[src/rtl/pipe_hazard_ctrl.sv]
// Hazard and sequencing controller for the 5-stage RV32 pipeline: drives p_ctrl of every pipeline register plus PC hold.
// Optional performance counters are enabled with `define PIPE_HAZARD_CTRL_PERF_EN.
module pipe_hazard_ctrl #(
   parameter int XLEN        = 32,
   parameter int MEM_TIMEOUT = 255,
   parameter int CNT_W       = 32
) (
   input  logic             clock,
   input  logic             reset_n,
   input  logic [4:0]       id_rs1,
   input  logic [4:0]       id_rs2,
   input  logic             id_use_rs1,
   input  logic             id_use_rs2,
   input  logic [4:0]       ex_rd,
   input  logic             ex_mem_read,
   input  logic             ex_redirect,
   input  logic             imem_ready,
   input  logic             dmem_req,
   input  logic             dmem_ready,
   output logic             pc_hold,
   output logic [1:0]       if_id_ctrl,
   output logic [1:0]       id_ex_ctrl,
   output logic [1:0]       ex_mem_ctrl,
   output logic [1:0]       mem_wb_ctrl,
   output logic             mem_fault,
   output logic [CNT_W-1:0] perf_stall_cnt,
   output logic [CNT_W-1:0] perf_flush_cnt,
   output logic [1:0]       fsm_state
);

   if (MEM_TIMEOUT < 1 || MEM_TIMEOUT > 65535 || CNT_W < 1 || CNT_W > 2 * XLEN) begin : g_param_check
      $error("pipe_hazard_ctrl: illegal MEM_TIMEOUT or CNT_W");
   end

   // p_ctrl encoding: [0] hold, [1] flush-to-zero
   localparam logic [1:0] C_PASS  = 2'b00;
   localparam logic [1:0] C_HOLD  = 2'b01;
   localparam logic [1:0] C_FLUSH = 2'b10;
   localparam logic [15:0] TIMEOUT = 16'(MEM_TIMEOUT);

   typedef enum logic [1:0] {
      RST   = 2'd0,
      RUN   = 2'd1,
      MWAIT = 2'd2
   } state_t;

   state_t      state_q, state_d;
   logic [15:0] wait_cnt;
   logic        mstall, mem_hold, mwait_done, timeout, load_use, redir_sel;

   assign mstall = dmem_req & ~dmem_ready;

   // wait_cnt holds the number of cycles elapsed since the first stalled cycle
   assign timeout    = (state_q == MWAIT) & ~dmem_ready & (wait_cnt == TIMEOUT);
   assign mwait_done = dmem_ready | timeout;
   assign mem_hold   = ((state_q == RUN) & mstall) | ((state_q == MWAIT) & ~dmem_ready);

   assign load_use = ex_mem_read & (ex_rd != 5'd0) &
                     ((id_use_rs1 & (id_rs1 == ex_rd)) | (id_use_rs2 & (id_rs2 == ex_rd)));

   always_ff @(posedge clock) begin
      if (!reset_n) begin
         state_q  <= RST;
         wait_cnt <= 16'd0;
      end else begin
         state_q <= state_d;
         if (state_q == RUN && mstall)
            wait_cnt <= 16'd1;
         else if (state_q == MWAIT && !mwait_done)
            wait_cnt <= wait_cnt + 16'd1;
      end
   end

   always_comb begin
      state_d = state_q;
      case (state_q)
         RST:     state_d = RUN;
         RUN:     if (mstall) state_d = MWAIT;
         MWAIT:   if (mwait_done) state_d = RUN;
         default: state_d = RST;
      endcase
   end

   always_comb begin
      pc_hold     = 1'b0;
      if_id_ctrl  = C_PASS;
      id_ex_ctrl  = C_PASS;
      ex_mem_ctrl = C_PASS;
      mem_wb_ctrl = C_PASS;
      mem_fault   = 1'b0;
      redir_sel   = 1'b0;
      if (state_q == RST) begin
         pc_hold     = 1'b1;
         if_id_ctrl  = C_FLUSH;
         id_ex_ctrl  = C_FLUSH;
         ex_mem_ctrl = C_FLUSH;
         mem_wb_ctrl = C_FLUSH;
      end else if (mem_hold) begin
         // the timeout cycle keeps the stall pattern; mem_wb flush drops the faulting access
         pc_hold     = 1'b1;
         if_id_ctrl  = C_HOLD;
         id_ex_ctrl  = C_HOLD;
         ex_mem_ctrl = C_HOLD;
         mem_wb_ctrl = C_FLUSH;
         mem_fault   = timeout;
      end else if (ex_redirect) begin
         redir_sel  = 1'b1;
         if_id_ctrl = C_FLUSH;
         id_ex_ctrl = C_FLUSH;
      end else if (load_use) begin
         pc_hold    = 1'b1;
         if_id_ctrl = C_HOLD;
         id_ex_ctrl = C_FLUSH;
      end else if (!imem_ready) begin
         pc_hold    = 1'b1;
         if_id_ctrl = C_FLUSH;
      end
   end

   assign fsm_state = state_q;

`ifdef PIPE_HAZARD_CTRL_PERF_EN
   localparam logic [CNT_W-1:0] CNT_ONE = CNT_W'(1);
   logic [CNT_W-1:0] stall_q, flush_q;

   always_ff @(posedge clock) begin
      if (!reset_n) begin
         stall_q <= '0;
         flush_q <= '0;
      end else begin
         if (pc_hold && state_q != RST) stall_q <= stall_q + CNT_ONE;
         if (redir_sel) flush_q <= flush_q + CNT_ONE;
      end
   end

   assign perf_stall_cnt = stall_q;
   assign perf_flush_cnt = flush_q;
`else
   assign perf_stall_cnt = '0;
   assign perf_flush_cnt = '0;
`endif

endmodule

[config.mk]
export PLATFORM = ihp-sg13g2
export DESIGN_NAME = pipe_hazard_ctrl
export DESIGN_NICKNAME = d
export VERILOG_FILES = /design/src/rtl/pipe_hazard_ctrl.sv
export SDC_FILE = /design/constraint.sdc
export NUM_CORES = 1
export LEC_CHECK = 0
export ABC_AREA = 1
export BUFFER_PORTS_ARGS = -buffer_cell sg13g2_buf_2
export CORE_ASPECT_RATIO = 0.7
export CORE_MARGIN = 20
export CORE_UTILIZATION = 36
export CTS_CLUSTER_DIAMETER = 200
export DETAILED_ROUTE_END_ITERATION = 7
export PLACE_DENSITY = 0.69
export REMOVE_ABC_BUFFERS = 1
export SLEW_MARGIN = 0
export SYNTH_ARGS = -nofsm -noshare
export SYNTH_HDL_FRONTEND = slang
export SYNTH_SLANG_ARGS = --single-unit
[constraint.sdc]
create_clock -name clock -period 0.95 [get_ports clock]
set_input_delay 0.095 -clock clock [delete_from_list [all_inputs] [get_ports clock]]
set_output_delay 0.095 -clock clock [all_outputs]
set_load 0.03 [all_outputs]
==> Word-level counts from Yosys, hierarchy flattened <==
Cells that the tools add are included.
{ "word_totals": {"in_bits": 24, "latchBits": 0, "ff_bits": 18, "ramBits": 0, "mem_count": 0, "mem_bits_ro": 0, "out_inout_bits": 76} }
{ "classes": {"magnitude_cmp": 0, "n_mul": 0, "bitwise": 13, "n_reduce_logical": 8, "div": 0, "addsub": 1, "muxes": 25, "shift": 0, "eq_ne": 7} }
{ "op_table": {"columns": ["cell", "count"], "rows": [
  ["2-to-1 mux 2 bit", 14],
  ["adder 16 x 1 -> 16 bit (second input constant)", 1],
  ["equality test 16 x 8 -> 1 bit (second input constant)", 1],
  ["equality test 5 bit", 2],
  ["2-to-1 mux 1 bit", 10],
  ["bitwise AND 1 bit", 8],
  ["case mux 2 bit (3 select lines)", 1],
  ["nonzero test 5 bit", 1],
  ["inequality test 2 bit (second input constant)", 2],
  ["OR 1 bit", 3],
  ["equality test 2 x 1 -> 1 bit (second input constant)", 1],
  ["equality test 2 bit (second input constant)", 1],
  ["logical AND 1 bit", 2],
  ["zero test 2 bit", 1],
  ["inverter 1 bit", 2],
  ["AND reduction 2 bit", 1],
  ["nonzero test 2 bit", 1],
  ["OR reduction 2 bit", 1],
  ["zero test 1 bit", 1]
]} }

==> Depth between registers and ports, before layout <==
Gate-level depths: netlist of run 1.
{ "logic_depth": {"depth_word": 8, "depth_mapped": 10, "depth_no_buf": 10} }

==> Worst setup path after synthesis of run 1 <==
Ideal clock, no wire load.
{ "synth_timing": {"path_type": "flip-flop to output port", "start": "register state_q[0] (netlist: fsm_state[0])", "end": "output port if_id_ctrl[1]", "required_time_ns": 0.855, "arrival_time_ns": 1.128, "path_slack_ns": -0.273, "path_stages_with_launch": 6, "cell_sequence": "dfrbpq_1 > inv_1 > nor4_1 > nor2_1 > a21oi_1 > nor2_1"} }
{ "synth_via": {"elab_chain_len": 5, "word_cells_on_any_way": 8, "cone_classes": "eq/ne (2); mux (2); bitwise (3); reduce/logical (1)"} }
{ "synth_lines": {"columns": ["element", "line_no", "text"], "rows": [
  ["from (decl)", "47", "state_t state_q, state_d;"],
  ["from (signal assigned)", "66", "state_q <= state_d;"],
  ["equality test 2 x 1 -> 1 bit / equality test 2 bit (equally long branches)", "56", "assign mem_hold = ((state_q == RUN) & mstall) | ((state_q == MWAIT) & ~dmem_ready);"],
  ["bitwise AND 1 bit", "56", null],
  ["OR 1 bit", "56", null],
  ["2-to-1 mux 2 bit", "98", "end else if (mem_hold) begin"],
  ["2-to-1 mux 2 bit (*)", "92", "if (state_q == RST) begin"],
  ["to (decl)", "21", "output logic [1:0] if_id_ctrl,"]
]} }
Mark *: on every way between the ends. The rest lies on a longest branch, timed or not.

==> Final worst setup path of run 1 <==
{ "layout_timing": {"start": "register wait_cnt[0]", "end": "register wait_cnt[14]"} }
{ "layout_via": {"elab_chain_len": 5, "word_cells_on_any_way": 6, "cone_classes": "add/sub (1); eq/ne (1); bitwise (2); reduce/logical (2)"} }
{ "layout_lines": {"columns": ["element", "line_no", "text"], "rows": [
  ["from (decl)", "48", "logic [15:0] wait_cnt;"],
  ["from (signal assigned)", "70", "wait_cnt <= wait_cnt + 16'd1;"],
  ["parallel branches: the longest is 5 deep, another holds adder 16 x 1 -> 16 bit", null, null]
]} }
Parallel ways; which one is timed is not known.
A chain may end at the register's enable or synchronous reset.

==> results.json, run 1 <==
{
  "grt_max_degree": 8,
  "cap_violations": 0,
  "status": "finished with violations",
  "fin_ws_ns": -0.277,
  "drv_fanout": 0,
  "path_delay_family": "simple AND/OR/NAND/NOR gates",
  "netlist_instances": 239,
  "tightest_slew_ns": 0.162,
  "hold_depth": 3,
  "path_common_cell": "nand2_2",
  "critPathRequiredTime_ns": 1.02,
  "dieArea_um2": 15900,
  "drt-initial-drc-count": 41,
  "rsz0062_at_grt": "yes",
  "avgSynthCellArea_um2": 11.1,
  "crit_buf_inv": 2,
  "start_util_pct": 38.2,
  "grt_pass1_wl_um": 9980,
  "num_rows": 18,
  "num_antenna_cells": 0,
  "die_w_um": 142,
  "vias": 1535,
  "clockRootBuffer": "buf_4",
  "fin_util_pct": 59.0,
  "final.min_clock_period_ns": 1.23,
  "max_stage_delay_ns": 0.19,
  "fmax_mhz": 815,
  "yosysSeqAreaShare_pct": 33.4,
  "post_drt_wl_per_cell_um": 19.1,
  "max-slew-margin-rel_pct": 93.5,
  "path_max_fanout": 4,
  "first_pass_iters": 4,
  "port_buffers": 34,
  "clock_latency_ns": 0.19,
  "path_class": "reg2reg",
  "skew_ns": 0.00402,
  "drt-total-wl_um": 7140,
  "cp-end-kind": "register",
  "worst_r2r_path_depth": 11,
  "cp.depth": 11,
  "synth_warnings": 1,
  "post_drt_via_cell_ratio": 4.10,
  "dp_cells": 341,
  "power_density_nw_per_um2": 443,
  "grt_pass1_vias": 1585,
  "seq_area_um2": 896,
  "core-area_um2": 6920,
  "grtUsageTotal_pct": 5.65,
  "hp-class": "in2reg",
  "ioPinCount": 100,
  "yosysUniqueCellTypes": 25,
  "setup_violations": 26,
  "area_delta_synth_final_pct": 54.7,
  "syn-cell-area_um2": 2640,
  "nets": 398,
  "cp.arrival_ns": 1.30,
  "finalNonFillerCells": 374,
  "vdd_ir_drop_max_mv": 4.00,
  "cts_sinks": 18,
  "place.gp.congestion": 0.509,
  "postCtsHoldBufs": 0,
  "violations": "setup timing",
  "cp_slowest_cell": "dfrbpq_2",
  "drc": 0,
  "die_h_um": 112,
  "grt_overflow_total": 0,
  "ys_ff_latch": 18,
  "antenna_found_initial": 0,
  "numCtsBuffers": 5,
  "p_leak_nw": 195,
  "ctsHtreeMaxLevel": 2,
  "drive_gt1_share_pct": 31.3,
  "critPathLaunchType": "register",
  "finalMaxSlewViolations": 0,
  "antenna_left": 0,
  "finalHoldViolCount": 0,
  "fillerInstances": 410,
  "post-dp-hpwl_um": 5480,
  "clkTransAtPathRegs_ns": 0.04,
  "clock_path_buffers": 2,
  "finalCritPeriodShare_pct": 129,
  "cts_tree": "built",
  "multi_input_area_um2": 1230,
  "n_tap_cell": 0,
  "cp_cell_sequence": "nand2_2, nor2_2, buf_1, nand2_2, nor2b_2, nand4_1, nor3_2, nand3_1, buf_1, nand2_2, nor2_2"
}
## metrics by stage
stage	hold slack, ns	total power [mW]	cell area (µm²)	worst slack (ns)	setup TNS [ns]
detailed placement	0.305	1.38	3450	-0.218	-2.52
floorplan	0.210	1.29	2740	-0.273	-2.32
CTS	0.109	1.78	3880	-0.220	-3.19
global placement	0.301	1.38	3450	-0.189	-2.19
finish	0.121	1.81	4090	-0.277	-3.97
global route	0.110	1.89	4090	-0.385	-6.26
## worst min-delay path, cell delays in order
cell	delay (ns)
buf_2	0.06
inv_1	0.07
a21oi_1	0.05
## logic make-up after synthesis
group / Yosys count / synth area share, %
buffers and inverters: 103 / 25.9
and+or+nand+nor: 95 / 31.8
DFF: 18 / 33.4
AOI/OAI and AO/OA: 17 / 6.18
xor gates and xnor gates: 4 / 2.20
other: 2 / 0.549
## state kept, by name, indices dropped and copies added, names as in the netlist
| register | flops |
|---|---|
| fsm_state | 2 |
| wait_cnt | 16 |
## cells in the final DEF (no fill, tap or decap)
cell / n
tiehi: 18
nand2_2: 11
nor3_1: 7
dfrbpq_2: 8
nor2b_1: 4
nand3_1: 4
inv_4: 1
a21oi_1: 5
nor2_2: 15
o21ai_1: 6
buf_2: 39
nor4_2: 3
tielo: 65
xnor2_1: 3
a21oi_2: 3
buf_4: 7
inv_8: 1
nor3_2: 13
dfrbpq_1: 10
nand2b_1: 2
a221oi_1: 1
inv_2: 7
xor2_1: 1
nor2b_2: 1
buf_1: 65
inv_1: 29
nand4_1: 4
buf_8: 8
nor2_1: 19
a22oi_1: 2
nand2_1: 12
## final timing paths
kind / from / endpoint / slack [ns]
max: wait_cnt[0] / wait_cnt[14] / -0.28
min: reset_n / fsm_state[1] / 0.12
max reg2reg: wait_cnt[0] / wait_cnt[14] / -0.28
min reg2reg: wait_cnt[10] / wait_cnt[10] / 0.38
## power breakdown
group          internal, mW  total [mW]  switching (mW)
clock network         0.199       0.370           0.171
registers              1.03        1.04         0.00288
logic                 0.109       0.404           0.295
## final cells by class
type | count | area share (%)
multi-input cells | 116 | 30.2
repair buffers | 114 | 25.5
flip-flops and latches | 18 | 21.9
tie cells | 83 | 14.7
inverters | 36 | 5.55
clock buffers | 5 | 1.78
clock inverters | 2 | 0.266
## metal layers
metal	share of wire [%]	wire length [µm]	GRT usage (%)
Metal2	52	3710	12.8
Metal4	0.83	59	0
Metal3	47	3370	10.1
Metal5	0.028	2	0
## cell usage after synthesis, drive strengths merged
master | n | area [µm²]
buf | 67 | 486
inv | 36 | 198
nor2 | 34 | 261
nand2 | 23 | 185
nor3 | 20 | 203
dfrbpq | 18 | 882
a21oi | 8 | 72.6
o21ai | 6 | 54.4
nor2b | 5 | 49.0
nand3 | 4 | 36.3
nand4 | 4 | 43.5
nor4 | 3 | 43.5
xnor2 | 3 | 43.5
a22oi | 2 | 21.7
nand2b | 2 | 18.1
a221oi | 1 | 14.5
tiehi | 1 | 7.26
tielo | 1 | 7.26
xor2 | 1 | 14.5
## timing repair
action,4_1_cts,5_1_grt
resized for setup,40,36
pin swaps,19,16
setup buffers,21,9
endpoints found under the setup margin,26,27
cloned,0,0
No activity file was read; power rests on OpenSTA's default activity.
==> run 2: changes to the inputs <==
- SKIP_CTS_REPAIR_TIMING: default -> 1
==> results.json, run 2 (synthesized netlist as in run 1, its figures left out) <==
{
  "fin_ws_ns": -0.229,
  "nets": 390,
  "worst_r2r_path_depth": 10,
  "violations": "setup timing",
  "grt_overflow_total": 0,
  "dpl-instance-area_um2": 3450,
  "rsz0062_at_grt": "yes",
  "dieArea_um2": 15900,
  "num_rows": 18,
  "n_tap_cell": 0,
  "cp.depth": 9,
  "cp_slowest_cell": "dfrbpq_1",
  "critPathRequiredTime_ns": 0.85,
  "post_drt_via_cell_ratio": 4.04,
  "holdWs_ns": 0.124,
  "cap_violations": 0,
  "path_delay_family": "simple AND/OR/NAND/NOR gates",
  "power_density_nw_per_um2": 450,
  "fillerInstances": 408,
  "vias": 1478,
  "drt-total-wl_um": 6800,
  "dp_cells": 341,
  "ioPinCount": 100,
  "cp-end-kind": "output port",
  "fin_util_pct": 58.3,
  "p_leak_nw": 199,
  "path_max_fanout": 4,
  "clockRootBuffer": "buf_4",
  "setup_violations": 26,
  "path_class": "reg2out",
  "grt_max_degree": 8,
  "grt_pass1_wl_um": 8900,
  "cts_sinks": 18,
  "layout_common_cells": "tielo, buf_1, buf_2, inv_1",
  "cp.arrival_ns": 1.08,
  "vdd_ir_drop_max_mv": 5.78,
  "status": "finished with violations",
  "routed-wl-metal3_um": 3330,
  "finalMaxSlewViolations": 0,
  "port_buffers": 34,
  "drive_gt1_share_pct": 29.2,
  "drc": 0,
  "grtUsageTotal_pct": 5.03,
  "tightest_slew_ns": 0.192,
  "crit_buf_inv": 4,
  "die_h_um": 112,
  "critPathLaunchType": "register",
  "final_area_um2": 4040,
  "cts_tree": "built",
  "largest-register": "wait_cnt",
  "dr_wl_metal4_um": 50,
  "skew_ns": 0.00459,
  "hp-class": "in2reg",
  "cp_cell_sequence": "nand2_2, nor2_2, nand3_1, buf_4, nor2_2, buf_2, inv_4, nor2_2, buf_8",
  "antenna_found_initial": 0,
  "first_pass_iters": 4,
  "hold_depth": 3,
  "ctsHtreeMaxLevel": 2,
  "num_antenna_cells": 0,
  "drv_fanout": 0,
  "antenna_left": 0,
  "max-slew-margin-rel_pct": 92.3,
  "finalHoldViolCount": 0,
  "area_delta_synth_final_pct": 52.8,
  "post-dp-hpwl_um": 5480,
  "die_w_um": 142,
  "path_common_cell": "nor2_2",
  "metal2Wirelength_um": 3410,
  "drt-initial-drc-count": 43,
  "clock_path_buffers": 2,
  "clkTransAtPathRegs_ns": 0.04,
  "place.gp.congestion": 0.509,
  "grt_pass1_vias": 1478,
  "fmax_mhz": 848,
  "start_util_pct": 38.2,
  "post_drt_wl_per_cell_um": 18.6,
  "finalCritPeriodShare_pct": 124,
  "final.min_clock_period_ns": 1.18,
  "finalNonFillerCells": 366,
  "preCtsSetupSlack_ns": -0.218,
  "numCtsBuffers": 5,
  "layout_commonest_cell": "tielo",
  "max_stage_delay_ns": 0.20,
  "largest_reg_flops": 16,
  "core-area_um2": 6920,
  "clock_latency_ns": 0.19
}
## run 2: cell types whose count changed in the layout (fill, tap and decap cells not counted), sizes merged
cell / previous run / this run
buf: 119 / 111
## run 2: worst min-delay path: cells and delay by family
kind | cells | cell delay (ns)
compound gates | 1 | 0.05
buf+inv | 2 | 0.13
## run 2: stage by stage
stage | TNS, ns | total power, mW
finish | -3.80 | 1.82
global placement | -2.19 | 1.38
global route | -6.36 | 1.89
CTS | -4.12 | 1.75
detailed placement | -2.52 | 1.38
floorplan | -2.32 | 1.29
## run 2: final timing paths
path	startpoint	end	slack, ns
hold / removal	reset_n	fsm_state[1]	0.12
setup reg to reg	wait_cnt[1]	wait_cnt[0]	-0.23
setup / recovery	wait_cnt[1]	mem_fault	-0.23
hold reg to reg	wait_cnt[10]	wait_cnt[10]	0.38
## run 2: power by group
part	switching (mW)	internal (mW)
sequential	0.00336	1.03
combinational	0.293	0.114
clock	0.172	0.199
## run 2: metal layers
layer / share of wire [%] / up-vias / track usage (%)
Metal2: 50 / 598 / 10.5
Metal4: 0.74 / 0 / 0
Metal5: 0 / - / 0
Metal3: 49 / 16 / 9.67
Metal1: - / 864 / -
## run 2: final cells by class
type	instances	area [µm²]	area share [%]
clock buffers	5	72.6	1.80
clock inverters	2	10.9	0.270
inverters	36	238	5.89
multi-input cells	116	1220	30.3
flip-flops and latches	18	891	22.1
tie cells	83	602	14.9
repair buffers	106	998	24.7
==> run 3: changes to the inputs <==
- CORE_ASPECT_RATIO: 0.7 -> 0.75
- CORE_UTILIZATION: 36 -> 41
- PLACE_DENSITY: 0.69 -> 0.77
==> results.json, run 3 (synthesized netlist as in run 1, its figures left out) <==
{
  "status": "finished with violations",
  "post-dp-hpwl_um": 5690,
  "dp_cells": 337,
  "setup_violations": 26,
  "layout_commonest_cell": "tielo",
  "skew_ns": 0.00258,
  "tns_ns": -3.66,
  "drc": 0,
  "fin_util_pct": 65.3,
  "die_w_um": 133,
  "routed-wl-metal3_um": 3110,
  "path_class": "reg2out",
  "holdWs_ns": 0.114,
  "start_util_pct": 44.6,
  "vias": 1453,
  "path_common_cell": "nor2_2",
  "rsz0062_at_grt": "yes",
  "grt_overflow_total": 0,
  "cp_slowest_cell": "dfrbpq_2",
  "preCtsSetupSlack_ns": -0.188,
  "grt_max_degree": 7,
  "layout_common_cells": "tielo, buf_1, buf_2, inv_1, nor2_1",
  "vdd_ir_drop_max_mv": 3.57,
  "antenna_left": 0,
  "critPathRequiredTime_ns": 0.85,
  "cts_sinks": 18,
  "p_clk_share_pct": 20.8,
  "post_drt_via_cell_ratio": 4.05,
  "dpl-instance-area_um2": 3440,
  "endpoint": "mem_fault",
  "grt_pass1_wl_um": 9530,
  "numCtsBuffers": 5,
  "dieArea_um2": 14500,
  "final_area_um2": 3870,
  "cp.arrival_ns": 1.08,
  "drt-total-wl_um": 6750,
  "cts_tree": "built",
  "fmax_mhz": 853,
  "core-area_um2": 5920,
  "n_tap_cell": 0,
  "clkTransAtPathRegs_ns": 0.04,
  "num_antenna_cells": 0,
  "p_switching_mw": 0.473,
  "clock_path_buffers": 2,
  "tightest_slew_ns": 0.176,
  "power_density_nw_per_um2": 467,
  "seq_area_um2": 896,
  "r2r-end": "wait_cnt[13]",
  "nets": 383,
  "path_max_fanout": 4,
  "place.gp.congestion": 0.597,
  "finalCritPeriodShare_pct": 123,
  "violations": "setup timing",
  "largest_reg_flops": 16,
  "port_buffers": 34,
  "r2r-start": "wait_cnt[0]",
  "power_mw": 1.81,
  "finalHoldViolCount": 0,
  "r2r_setup_slack_ns": -0.20,
  "die_h_um": 110,
  "use_metal2_pct": 13.9,
  "p_int_mw": 1.34,
  "switching_share_pct": 26.2,
  "max-slew-margin-rel_pct": 93.0,
  "ctsHtreeMaxLevel": 2,
  "dr_wl_metal4_um": 55,
  "ioPinCount": 100,
  "first_pass_iters": 4,
  "cap_violations": 0,
  "use_metal3_pct": 10.3,
  "grtUsageTotal_pct": 5.94,
  "fin_ws_ns": -0.222,
  "drv_fanout": 0,
  "area_delta_synth_final_pct": 46.5,
  "grt_use_metal4_pct": 0,
  "antenna_found_initial": 0,
  "largest-register": "wait_cnt",
  "grt-busiest-layer": "Metal2",
  "cp_cell_sequence": "nand2_2, nor2_2, nand3_1, buf_4, nor2_2, buf_1, inv_2, nor2_2, buf_8",
  "power_frac_comb_pct": 21.8,
  "num_rows": 17,
  "clock_latency_ns": 0.19,
  "drive_gt1_share_pct": 27.0,
  "hp-class": "in2reg",
  "final.min_clock_period_ns": 1.17,
  "grt_pass1_vias": 1484,
  "cp-end-kind": "output port",
  "finalNonFillerCells": 359,
  "drt-initial-drc-count": 71,
  "post_drt_wl_per_cell_um": 18.8,
  "finalMaxSlewViolations": 0,
  "metal2Wirelength_um": 3580,
  "multi_input_area_um2": 1180,
  "critPathLaunchType": "register",
  "clockRootBuffer": "buf_4",
  "worst_r2r_path_depth": 10,
  "fillerInstances": 336,
  "max_stage_delay_ns": 0.19,
  "seqPwrFrac_pct": 57.4,
  "p_leak_nw": 143,
  "cp-startpoint": "wait_cnt[0]"
}
run 3: changes by cell type in the layout (fill, tap and decap cells not counted), sizes merged:
cell and delta:
buf -7
run 3: how the worst min path moves through the flow:
stage	startpoint	endpoint	slack, ns	cells past startpoint
4_1_cts	reset_n	fsm_state[1]	0.11	3
3_5_place_dp	reset_n	fsm_state[1]	0.31	3
6_report	reset_n	fsm_state[1]	0.11	3
3_3_place_gp	reset_n	wait_cnt[0]	0.31	3
2_1_floorplan	reset_n	fsm_state[1]	0.21	2
5_1_grt	reset_n	fsm_state[1]	0.12	3
run 3: cell type report:
type                       count  area share (%)
tie                           83            15.6
clock inverter                 2           0.281
sequential                    18            23.2
multi-input combinational    116            30.6
inverter                      36            5.44
clock buffer                   5            1.88
timing repair buffer          99            23.1
run 3: worst max-delay path, delay by kind of cell, from the launching register on:
kind,cells,cell delay [ns]
buffers and inverters,4,0.31
flip-flops,1,0.19
AND/OR/NAND/NOR,5,0.38
run 3: layer usage:
metal,up-vias,part of all wire (%)
Metal5,-,0
Metal4,0,0.82
Metal3,7,46
Metal2,598,53
Metal1,848,-
run 3: power by group through the flow:
stage,clock [mW],combinational [mW],sequential (mW)
3_5_place_dp,0,0.338,1.05
4_1_cts,0.385,0.339,1.03
3_3_place_gp,0,0.333,1.05
5_1_grt,0.422,0.423,1.04
6_report,0.376,0.395,1.04
2_1_floorplan,0,0.236,1.05
